### config.mk
export PLATFORM = asap7
export DESIGN_NAME = pd_gpio_sequencer
export DESIGN_NICKNAME = d
export VERILOG_FILES = /design/src/rtl/pd_seq_pkg.sv /design/src/rtl/pd_seq_step_table.sv /design/src/rtl/pd_gpio_sequencer.sv
export SDC_FILE = /design/constraint.sdc
export NUM_CORES = 1
export LEC_CHECK = 0
export BUFFER_PORTS_ARGS = -buffer_cell BUFx2_ASAP7_75t_R
export CORE_MARGIN = 1.2
export CORE_UTILIZATION = 50
export CORNER = TC
export CTS_CLUSTER_SIZE = 30
export DETAILED_ROUTE_END_ITERATION = 16
export GPL_ROUTABILITY_DRIVEN = 0
export PLACE_DENSITY_LB_ADDON = 0.08
export RECOVER_POWER = 50
export SYNTH_ARGS = -nofsm -noshare
export SYNTH_HDL_FRONTEND = slang
export SYNTH_SLANG_ARGS = --single-unit
### constraint.sdc
# times in ps, capacitances in fF
create_clock -name clk -period 1015 [get_ports clk]
set_input_delay 152.25 -clock clk [delete_from_list [all_inputs] [get_ports clk]]
set_output_delay 152.25 -clock clk [all_outputs]
set_load 5 [all_outputs]
### src/rtl/pd_seq_pkg.sv
// Shared definitions for the GPIO pattern sequencer: opcodes, config map,
// PIO register offsets and the sequencer state encoding.
package pd_seq_pkg;

  localparam int DEPTH_MAX     = 8;
  localparam int DUR_W_DEFAULT = 24;

  typedef enum logic [1:0] {
    OP_WRITE     = 2'd0,
    OP_SET       = 2'd1,
    OP_CLEAR     = 2'd2,
    OP_WAIT_EDGE = 2'd3
  } opcode_e;

  localparam logic [4:0] CFG_CTRL       = 5'd0;
  localparam logic [4:0] CFG_STATUS     = 5'd1;
  localparam logic [4:0] CFG_NUM_STEPS  = 5'd2;
  localparam logic [4:0] CFG_LOOP_COUNT = 5'd3;

  // Step table banks, selected by cfg_address[4:3].
  localparam logic [1:0] CFG_BANK_VALUE = 2'b01;
  localparam logic [1:0] CFG_BANK_CTRL  = 2'b10;

  localparam logic [2:0] PIO_DATA  = 3'd0;
  localparam logic [2:0] PIO_EDGE  = 3'd3;
  localparam logic [2:0] PIO_SET   = 3'd4;
  localparam logic [2:0] PIO_CLEAR = 3'd5;

  typedef enum logic [2:0] {
    ST_IDLE,
    ST_ISSUE,
    ST_HOLD,
    ST_POLL,
    ST_POLL_WAIT,
    ST_ACK,
    ST_DONE
  } state_e;

endpackage

### src/rtl/pd_seq_step_table.sv
// Step table: per-entry value and control words, written and read back over
// the config slave, with a combinational fetch port for the sequencer.
module pd_seq_step_table
  import pd_seq_pkg::*;
#(
  parameter int DEPTH = DEPTH_MAX,
  parameter int DUR_W = DUR_W_DEFAULT
) (
  input  logic             clk,
  input  logic             reset_n,
  input  logic             wr_en,
  input  logic [4:0]       wr_addr,
  input  logic [31:0]      wr_data,
  input  logic [4:0]       rd_addr,
  output logic [31:0]      rd_data,
  input  logic [2:0]       fetch_idx,
  output logic [31:0]      fetch_value,
  output logic [1:0]       fetch_op,
  output logic [DUR_W-1:0] fetch_dur
);

  localparam logic [3:0] DEPTH_L = 4'(DEPTH);

  logic [31:0] value_mem [DEPTH];
  logic [31:0] ctrl_mem  [DEPTH];
  logic        wr_ok, rd_ok, fetch_ok;

  assign wr_ok    = ({1'b0, wr_addr[2:0]} < DEPTH_L);
  assign rd_ok    = ({1'b0, rd_addr[2:0]} < DEPTH_L);
  assign fetch_ok = ({1'b0, fetch_idx} < DEPTH_L);

  // NOTE: the table is small flops, not RAM, so it is reset like any other
  // register; the reset loop would block RAM inference if DEPTH ever grew.
  always_ff @(posedge clk or negedge reset_n) begin
    if (!reset_n) begin
      for (int i = 0; i < DEPTH; i++) begin
        value_mem[i] <= '0;
        ctrl_mem[i]  <= '0;
      end
    end else if (wr_en && wr_ok) begin
      if (wr_addr[4:3] == CFG_BANK_VALUE) value_mem[wr_addr[2:0]] <= wr_data;
      else if (wr_addr[4:3] == CFG_BANK_CTRL) ctrl_mem[wr_addr[2:0]] <= wr_data;
    end
  end

  always_comb begin
    rd_data = '0;
    if (rd_ok) begin
      if (rd_addr[4:3] == CFG_BANK_VALUE) rd_data = value_mem[rd_addr[2:0]];
      else if (rd_addr[4:3] == CFG_BANK_CTRL) rd_data = ctrl_mem[rd_addr[2:0]];
    end
  end

  always_comb begin
    fetch_value = '0;
    fetch_op    = '0;
    fetch_dur   = '0;
    if (fetch_ok) begin
      fetch_value = value_mem[fetch_idx];
      fetch_op    = ctrl_mem[fetch_idx][31:30];
      fetch_dur   = ctrl_mem[fetch_idx][DUR_W-1:0];
    end
  end

endmodule

### src/rtl/pd_gpio_sequencer.sv
// Autonomous pattern sequencer: runs a CPU-loaded step table against a PIO's
// Avalon-MM slave, issuing data/set/clear writes and polling edge_capture.
module pd_gpio_sequencer
  import pd_seq_pkg::*;
#(
  parameter int DEPTH = DEPTH_MAX,
  parameter int DUR_W = DUR_W_DEFAULT
) (
  input  logic        clk,
  input  logic        reset_n,
  input  logic [4:0]  cfg_address,
  input  logic        cfg_chipselect,
  input  logic        cfg_write_n,
  input  logic [31:0] cfg_writedata,
  output logic [31:0] cfg_readdata,
  output logic [2:0]  m_address,
  output logic        m_chipselect,
  output logic        m_write_n,
  output logic [31:0] m_writedata,
  input  logic [31:0] m_readdata,
  output logic        irq
);

  localparam logic [3:0] DEPTH_L = 4'(DEPTH);

  logic             cfg_wr, start, stop;
  logic             loop_en, irq_en;
  logic [3:0]       num_steps;
  logic [15:0]      loop_count;

  state_e           state, state_a, state_next;
  logic             busy, busy_next, done, done_next, timeout, timeout_next;
  logic [2:0]       idx, idx_next;
  logic [15:0]      loops, loops_next, loops_sat;
  logic [DUR_W-1:0] dur_cnt, dur_cnt_next;
  logic [DUR_W-1:0] poll_cnt, poll_cnt_a, poll_cnt_next, poll_cnt_inc;
  logic [DUR_W-1:0] cur_dur, cur_dur_next;
  logic [31:0]      cur_value, cur_value_next;
  logic             enter_step, advance, last_step, loop_again;

  logic             cs_a, we_n_a, cs_next, we_n_next;
  logic [2:0]       addr_a, addr_next;
  logic [31:0]      data_a, data_next;

  logic [31:0]      tbl_rd_data, fetch_value, rd_mux;
  logic [1:0]       fetch_op;
  logic [DUR_W-1:0] fetch_dur;

  assign cfg_wr = cfg_chipselect & ~cfg_write_n;
  assign start  = cfg_wr && (cfg_address == CFG_CTRL) && cfg_writedata[0];
  assign stop   = cfg_wr && (cfg_address == CFG_CTRL) && cfg_writedata[1];
  assign irq    = (done | timeout) & irq_en;

  pd_seq_step_table #(.DEPTH(DEPTH), .DUR_W(DUR_W)) u_table (
    .clk         (clk),
    .reset_n     (reset_n),
    .wr_en       (cfg_wr),
    .wr_addr     (cfg_address),
    .wr_data     (cfg_writedata),
    .rd_addr     (cfg_address),
    .rd_data     (tbl_rd_data),
    .fetch_idx   (idx_next),
    .fetch_value (fetch_value),
    .fetch_op    (fetch_op),
    .fetch_dur   (fetch_dur)
  );

  // NOTE: state is updated with <= only; blocking assignments here would let
  // later statements in the same edge see half-updated registers.
  always_ff @(posedge clk or negedge reset_n) begin
    if (!reset_n) begin
      loop_en    <= 1'b0;
      irq_en     <= 1'b0;
      num_steps  <= '0;
      loop_count <= '0;
    end else if (cfg_wr) begin
      case (cfg_address)
        CFG_CTRL: begin
          loop_en <= cfg_writedata[2];
          irq_en  <= cfg_writedata[3];
        end
        CFG_NUM_STEPS:  num_steps  <= (cfg_writedata[3:0] > DEPTH_L) ? DEPTH_L : cfg_writedata[3:0];
        CFG_LOOP_COUNT: loop_count <= cfg_writedata[15:0];
        default: ;
      endcase
    end
  end

  always_comb begin
    case (cfg_address)
      CFG_CTRL:       rd_mux = {28'd0, irq_en, loop_en, 2'b00};
      CFG_STATUS:     rd_mux = {loops, 5'd0, idx, 5'd0, timeout, done, busy};
      CFG_NUM_STEPS:  rd_mux = {28'd0, num_steps};
      CFG_LOOP_COUNT: rd_mux = {16'd0, loop_count};
      default:        rd_mux = tbl_rd_data;
    endcase
  end

  always_ff @(posedge clk or negedge reset_n) begin
    if (!reset_n) cfg_readdata <= '0;
    else if (cfg_chipselect && cfg_write_n) cfg_readdata <= rd_mux;
  end

  assign last_step    = (({1'b0, idx} + 4'd1) >= num_steps);
  assign loops_sat    = (loops == 16'hFFFF) ? loops : loops + 16'd1;
  assign loop_again   = loop_en && ((loop_count == 16'd0) ||
                        (({1'b0, loops} + 17'd1) < {1'b0, loop_count}));
  assign poll_cnt_inc = poll_cnt + DUR_W'(1);

  // Sequencing decisions; the step being entered is decoded separately below
  // because its table fetch depends on idx_next.
  // NOTE: every output gets a default first so no path infers a latch.
  always_comb begin
    state_a      = state;
    idx_next     = idx;
    loops_next   = loops;
    busy_next    = busy;
    done_next    = done;
    timeout_next = timeout;
    dur_cnt_next = dur_cnt;
    poll_cnt_a   = poll_cnt;
    enter_step   = 1'b0;
    advance      = 1'b0;
    cs_a         = 1'b0;
    we_n_a       = 1'b1;
    addr_a       = m_address;
    data_a       = m_writedata;

    if (stop) begin
      state_a   = ST_IDLE;
      busy_next = 1'b0;
    end else begin
      case (state)
        ST_IDLE: begin
          if (start) begin
            if (num_steps != 4'd0) begin
              idx_next     = '0;
              loops_next   = '0;
              done_next    = 1'b0;
              timeout_next = 1'b0;
              busy_next    = 1'b1;
              enter_step   = 1'b1;
            end else begin
              done_next = 1'b1;
            end
          end
        end
        ST_ISSUE: begin
          if (cur_dur == '0) advance = 1'b1;
          else begin
            state_a      = ST_HOLD;
            dur_cnt_next = cur_dur - DUR_W'(1);
          end
        end
        ST_HOLD: begin
          if (dur_cnt == '0) advance = 1'b1;
          else dur_cnt_next = dur_cnt - DUR_W'(1);
        end
        ST_POLL: state_a = ST_POLL_WAIT;
        ST_POLL_WAIT: begin
          if ((m_readdata & cur_value) != 32'd0) begin
            state_a = ST_ACK;
            cs_a    = 1'b1;
            we_n_a  = 1'b0;
            addr_a  = PIO_EDGE;
            data_a  = cur_value;
          end else if ((cur_dur != '0) && (poll_cnt_inc == cur_dur)) begin
            state_a      = ST_DONE;
            timeout_next = 1'b1;
            done_next    = 1'b1;
            busy_next    = 1'b0;
          end else begin
            state_a    = ST_POLL;
            poll_cnt_a = poll_cnt_inc;
            cs_a       = 1'b1;
            addr_a     = PIO_EDGE;
          end
        end
        ST_ACK:  advance = 1'b1;
        ST_DONE: state_a = ST_IDLE;
        default: state_a = ST_IDLE;
      endcase

      if (advance) begin
        if (!last_step) begin
          idx_next   = idx + 3'd1;
          enter_step = 1'b1;
        end else begin
          loops_next = loops_sat;
          if (loop_again) begin
            idx_next   = '0;
            enter_step = 1'b1;
          end else begin
            state_a   = ST_DONE;
            done_next = 1'b1;
            busy_next = 1'b0;
          end
        end
      end
    end
  end

  always_comb begin
    state_next     = state_a;
    cs_next        = cs_a;
    we_n_next      = we_n_a;
    addr_next      = addr_a;
    data_next      = data_a;
    cur_value_next = cur_value;
    cur_dur_next   = cur_dur;
    poll_cnt_next  = poll_cnt_a;
    if (enter_step) begin
      cur_value_next = fetch_value;
      cur_dur_next   = fetch_dur;
      poll_cnt_next  = '0;
      cs_next        = 1'b1;
      case (opcode_e'(fetch_op))
        OP_WAIT_EDGE: begin
          state_next = ST_POLL;
          we_n_next  = 1'b1;
          addr_next  = PIO_EDGE;
        end
        OP_SET: begin
          state_next = ST_ISSUE;
          we_n_next  = 1'b0;
          addr_next  = PIO_SET;
          data_next  = fetch_value;
        end
        OP_CLEAR: begin
          state_next = ST_ISSUE;
          we_n_next  = 1'b0;
          addr_next  = PIO_CLEAR;
          data_next  = fetch_value;
        end
        default: begin
          state_next = ST_ISSUE;
          we_n_next  = 1'b0;
          addr_next  = PIO_DATA;
          data_next  = fetch_value;
        end
      endcase
    end
  end

  always_ff @(posedge clk or negedge reset_n) begin
    if (!reset_n) begin
      state        <= ST_IDLE;
      busy         <= 1'b0;
      done         <= 1'b0;
      timeout      <= 1'b0;
      idx          <= '0;
      loops        <= '0;
      dur_cnt      <= '0;
      poll_cnt     <= '0;
      cur_dur      <= '0;
      cur_value    <= '0;
      m_chipselect <= 1'b0;
      m_write_n    <= 1'b1;
      m_address    <= '0;
      m_writedata  <= '0;
    end else begin
      state        <= state_next;
      busy         <= busy_next;
      done         <= done_next;
      timeout      <= timeout_next;
      idx          <= idx_next;
      loops        <= loops_next;
      dur_cnt      <= dur_cnt_next;
      poll_cnt     <= poll_cnt_next;
      cur_dur      <= cur_dur_next;
      cur_value    <= cur_value_next;
      m_chipselect <= cs_next;
      m_write_n    <= we_n_next;
      m_address    <= addr_next;
      m_writedata  <= data_next;
    end
  end

endmodule

==> results summary <==
After clock tree synthesis, the setup repair step added 0 buffers. The number of buffers inserted during clock tree synthesis is 44. After detailed routing, the wire length on M2 is 6.759 mm. The minimum setup slack in the final design came out at 173.1 ps. The most used flip-flop cell after synthesis is DFFASRHQNx1_ASAP7_75t_R. The total half-perimeter wirelength after legalization and detailed placement is 11.58 mm.

The hold buffer count at CTS came out at 0. The worst setup path is captured at a register. The flow ran to the end, but the final reports show violations. The setup path with the least slack is of type register to register. The final routed DRC violation total came out at 0. The number of pins exceeding their max-slew limit in the final report came out at 963.

On the final layout, the worst clock skew is 11.56 ps. The ratio of cells with drive above 1 in the final layout is 20.85%. The endpoint required time on the critical path is 1095 ps.

The post-route minimum period came out at 841.9 ps. The cell count after synthesis came out at 4,412. The detailed-routed wire length on M4 came out at 3.017 mm. The via count is 47,900.

The leakage component of the power came out at 0.4512 uW. The power density over cell area came out at 5103 nW/um^2. The M3 layer wire length in the routed design is 8.886 mm. The multi-input logic area came out at 305.2 um^2. After detailed routing, the average wire length per cell comes to 3.586 um.

The global-route wire length before repair came out at 26.83 mm. The die extent in y is 37.69 um. The routed via count divided by cell count came out at 8.950. The longest clock path from root to sink contains 3 buffers. The final reports fail on max-capacitance violations, max-slew violations. The number of detailed-routing iterations run before antenna repair came out at 4.

The maximum fanout encountered on the critical timing path came out at 102. The register area share after synthesis came out at 44.51%. The type of the most critical hold path is register to register. After synthesis the netlist holds a flip-flop and latch count of 731.

From synthesis to final layout, the design area changed by 7.516%. The area of the die came out at 1420 um^2. The area share of the largest cell type after synthesis is 44.51%. Measured against its own limit, the worst slew margin works out to -76.16%. The tree is rooted in a BUFx8_ASAP7_75t_R. The maximum vdd drop is 2.669 mV. The number of sinks on the clock net is 731. The total of fill cells in the finished design came out at 6,674. The post-detailed-routing wire length came out at 19.19 mm.

The number of distinct library cells after synthesis came out at 45. The post-synthesis area per instance came out at 0.1411 um^2. The number of antenna diodes in the final layout is 0. The die extent in x is 37.69 um. The final hold violation count came out at 0. The max-capacitance violation count came out at 2.

Port buffering added 142 buffers. The number of primary I/O pins is 143. The core area is 1236 um^2. The post-cts resize count came out at 0. The number of global-route vias before repair came out at 39,700. The total routing resource utilization after global routing is 15.54%. In the post-synthesis netlist, the biggest area contributors are DFFASRHQNx1_ASAP7_75t_R 45%, AO21x1_ASAP7_75t_R 11%, NOR2x1_ASAP7_75t_R 8.3%, OA22x2_ASAP7_75t_R 6.7%, BUFx2_ASAP7_75t_R 4.5%. The portion of the clock cycle consumed by the worst path in the final layout came out at 82.95%. The clock-pin slew on the worst setup and hold paths came out at 17 ps. TritonCTS built the clock tree. The number of endpoints failing setup at the final stage is 0. The placement row count came out at 130. The sum of overflow across all layers after global routing is 0. Across the whole layout, storage elements account for 277.1 um^2.

The maximum number of pins on one net before global-route repair came out at 191. The clock latency on the worst-skew pair came out at 108 ps. The synthesized design spends more area on one cell type than any other, namely DFFASRHQNx1_ASAP7_75t_R.

The data arrival time at the worst-slack endpoint came out at 922 ps. The share of synthesized registers carrying an async set or reset came out at 100.0%. The number of warnings reported in the yosys synthesis log came out at 1. In this run the remaining antenna-violating nets after routing total 0.

The first-iteration detailed-routing DRC count is 1,717. At the end of the flow, the number of nets in the layout was 5,063. The worst setup path is launched from a register. The number of levels in the clock H-tree is 2. Setup repair after global routing left no endpoint under its margin.

The count of cells along the worst hold path is 1. The post-route setup TNS came out at 0 ps. Static timing analysis puts the maximum clock frequency at 1188 MHz. For the pin with the worst max-slew slack, the measured transition is 563.7 ps. Counting cells, the worst reg-to-reg path comes to 13. The setup slack after placement came out at 187.4 ps.

The starting density of the core is 50.38%. The synthesized netlist occupies a cell area of 622.6 um^2.
[layout make-up]
class | instances | area share [%]
tap | 326 | 1.420
inverter | 236 | 1.560
clock buffer | 69 | 2.564
sequential | 731 | 41.40
clock inverter | 13 | 0.1852
tie | 731 | 4.777
multi-input combinational | 3041 | 45.60
timing repair buffer | 205 | 2.492
[final timing paths]
check | end | from | slack, ps
min in group asynchronous | poll_cnt[7]$_DFFE_PN0P_ | reset_n | 120
worst max register to register | m_writedata[10]$_DFF_PN0_ | loops[1]$_DFFE_PN0P_ | 173
worst min register to register | cfg_readdata[28]$_DFFE_PN0P_ | cfg_readdata[28]$_DFFE_PN0P_ | 57
max in group asynchronous | u_table.ctrl_mem[174]$_DFFE_PN0P_ | reset_n | 474
worst max-delay path | m_writedata[10]$_DFF_PN0_ | loops[1]$_DFFE_PN0P_ | 173
worst min-delay path | cfg_readdata[28]$_DFFE_PN0P_ | cfg_readdata[28]$_DFFE_PN0P_ | 57
[report_power, final]
group          switching [uW]  internal, uW  total [uW]  leakage [uW]
Clock                     321           356         677        0.0278
Combinational             745           684        1430         0.286
Sequential                233          1080        1310         0.138
Total                    1300          2120        3420         0.451
[cell usage after synthesis, types with 6 or more instances]
master / n
OR2x2_ASAP7_75t_R: 32
OAI21x1_ASAP7_75t_R: 69
NOR2x1_ASAP7_75t_R: 592
OAI22x1_ASAP7_75t_R: 24
AOI21x1_ASAP7_75t_R: 42
BUFx3_ASAP7_75t_R: 12
AND2x2_ASAP7_75t_R: 155
INVx1_ASAP7_75t_R: 233
OA21x2_ASAP7_75t_R: 74
OR3x1_ASAP7_75t_R: 192
AO221x1_ASAP7_75t_R: 33
XNOR2x2_ASAP7_75t_R: 22
AND4x1_ASAP7_75t_R: 99
OA22x2_ASAP7_75t_R: 288
OA211x2_ASAP7_75t_R: 158
AO22x1_ASAP7_75t_R: 13
BUFx2_ASAP7_75t_R: 387
AO32x1_ASAP7_75t_R: 16
NAND2x1_ASAP7_75t_R: 75
OR5x1_ASAP7_75t_R: 9
AND5x1_ASAP7_75t_R: 6
OR4x1_ASAP7_75t_R: 29
DFFASRHQNx1_ASAP7_75t_R: 731
NOR3x1_ASAP7_75t_R: 6
XOR2x2_ASAP7_75t_R: 13
AND3x1_ASAP7_75t_R: 276
AOI211x1_ASAP7_75t_R: 22
AO21x1_ASAP7_75t_R: 774
[routing by layer]
| layer | GRT usage, % | vias to the layer above | part of all wire, % |
|---|---|---|---|
| M1 | - | 15980 | - |
| M3 | 30.02 | 4088 | 46 |
| M5 | 2.770 | 8 | 2.6 |
| M7 | 0.06975 | - | 0.052 |
| M2 | 38.35 | 27480 | 35 |
| M6 | 0 | 2 | 0.073 |
| M4 | 5.396 | 348 | 16 |
[critical path, cell delays in order (launching register included)]
cell and delay, ps:
DFFASRHQNx1_ASAP7_75t_R 80, OR5x1_ASAP7_75t_R 98, NOR3x1_ASAP7_75t_R 83, AND4x1_ASAP7_75t_R 36, OR3x1_ASAP7_75t_R 32, AO33x2_ASAP7_75t_R 48
AO221x1_ASAP7_75t_R 43, OA211x2_ASAP7_75t_R 44, NOR2x2_ASAP7_75t_R 18, BUFx6f_ASAP7_75t_R 69, NAND2x1_ASAP7_75t_R 125, OAI21x1_ASAP7_75t_R 50
OR2x2_ASAP7_75t_R 32, AO221x1_ASAP7_75t_R 24
[through the flow]
step | std cells | total power, uW | area, um^2 | hold slack [ps] | util, %
2_1_floorplan | 5142 | 2477 | 654.5 | 54.76 | -
3_3_place_gp | 5270 | 2721 | 652.0 | 57.68 | 52.76
3_5_place_dp | 5270 | 2726 | 652.0 | 58.00 | 52.76
4_1_cts | 5352 | 3391 | 670.4 | 47.16 | 54.25
5_1_grt | 5352 | 3503 | 669.3 | 58.42 | 54.16
6_report | 5352 | 3416 | 669.3 | 57.17 | 54.16
[kinds of logic (layout without fill, tap and decap cells)]
| family | after synthesis | after routing | share of synthesized area (%) |
|---|---|---|---|
| fa+ha+maj | 2 | 2 | 0.04216 |
| other cells | 1 | 731 | 0.007026 |
| simple gates | 1478 | 1478 | 21.30 |
| xor+xnor | 37 | 37 | 0.9579 |
| compound gates | 1524 | 1524 | 26.73 |
| buf+inv | 639 | 523 | 6.457 |
| flops | 731 | 731 | 44.51 |
[sequential cells by signal, indices dropped and copies added (netlist names)]
| signal | flops |
|---|---|
| m_writedata | 32 |
| u_table.value_mem | 256 |
| irq_en | 1 |
| num_steps | 4 |
| m_address | 3 |
| done | 1 |
| busy | 1 |
| loop_count | 16 |
| idx | 3 |
| timeout | 1 |
| dur_cnt | 24 |
| cfg_readdata | 32 |
| m_write_n | 1 |
| cur_value | 32 |
| loop_en | 1 |
| cur_dur | 24 |
| loops | 16 |
| u_table.ctrl_mem | 256 |
| poll_cnt | 24 |
| state | 3 |
[cell usage in the layout (no fill, tap or decap), types with 6 or more instances in the layout]
cell / netlist / layout
AO21x1_ASAP7_75t_R: 774 / 772
DFFASRHQNx1_ASAP7_75t_R: 731 / 731
TIEHIx1_ASAP7_75t_R: 1 / 731
NOR2x1_ASAP7_75t_R: 592 / 592
OA22x2_ASAP7_75t_R: 288 / 288
AND3x1_ASAP7_75t_R: 276 / 276
INVx1_ASAP7_75t_R: 233 / 232
OR3x1_ASAP7_75t_R: 192 / 192
BUFx2_ASAP7_75t_R: 387 / 163
OA211x2_ASAP7_75t_R: 158 / 158
AND2x2_ASAP7_75t_R: 155 / 155
AND4x1_ASAP7_75t_R: 99 / 99
NAND2x1_ASAP7_75t_R: 75 / 75
OA21x2_ASAP7_75t_R: 74 / 74
OAI21x1_ASAP7_75t_R: 69 / 69
AOI21x1_ASAP7_75t_R: 42 / 42
BUFx16f_ASAP7_75t_R: 0 / 40
BUFx3_ASAP7_75t_R: 12 / 35
AO221x1_ASAP7_75t_R: 33 / 33
OR2x2_ASAP7_75t_R: 32 / 32
OR4x1_ASAP7_75t_R: 29 / 29
OAI22x1_ASAP7_75t_R: 24 / 24
XNOR2x2_ASAP7_75t_R: 22 / 22
AOI211x1_ASAP7_75t_R: 22 / 22
AO32x1_ASAP7_75t_R: 16 / 16
BUFx6f_ASAP7_75t_R: 3 / 15
BUFx8_ASAP7_75t_R: 0 / 14
AO22x1_ASAP7_75t_R: 13 / 13
XOR2x2_ASAP7_75t_R: 13 / 13
OR5x1_ASAP7_75t_R: 9 / 9
BUFx10_ASAP7_75t_R: 0 / 7
NOR3x1_ASAP7_75t_R: 6 / 6
AND5x1_ASAP7_75t_R: 6 / 6
INVx3_ASAP7_75t_R: 1 / 6
INVx4_ASAP7_75t_R: 0 / 6
Power figures use the tool's default switching activity.
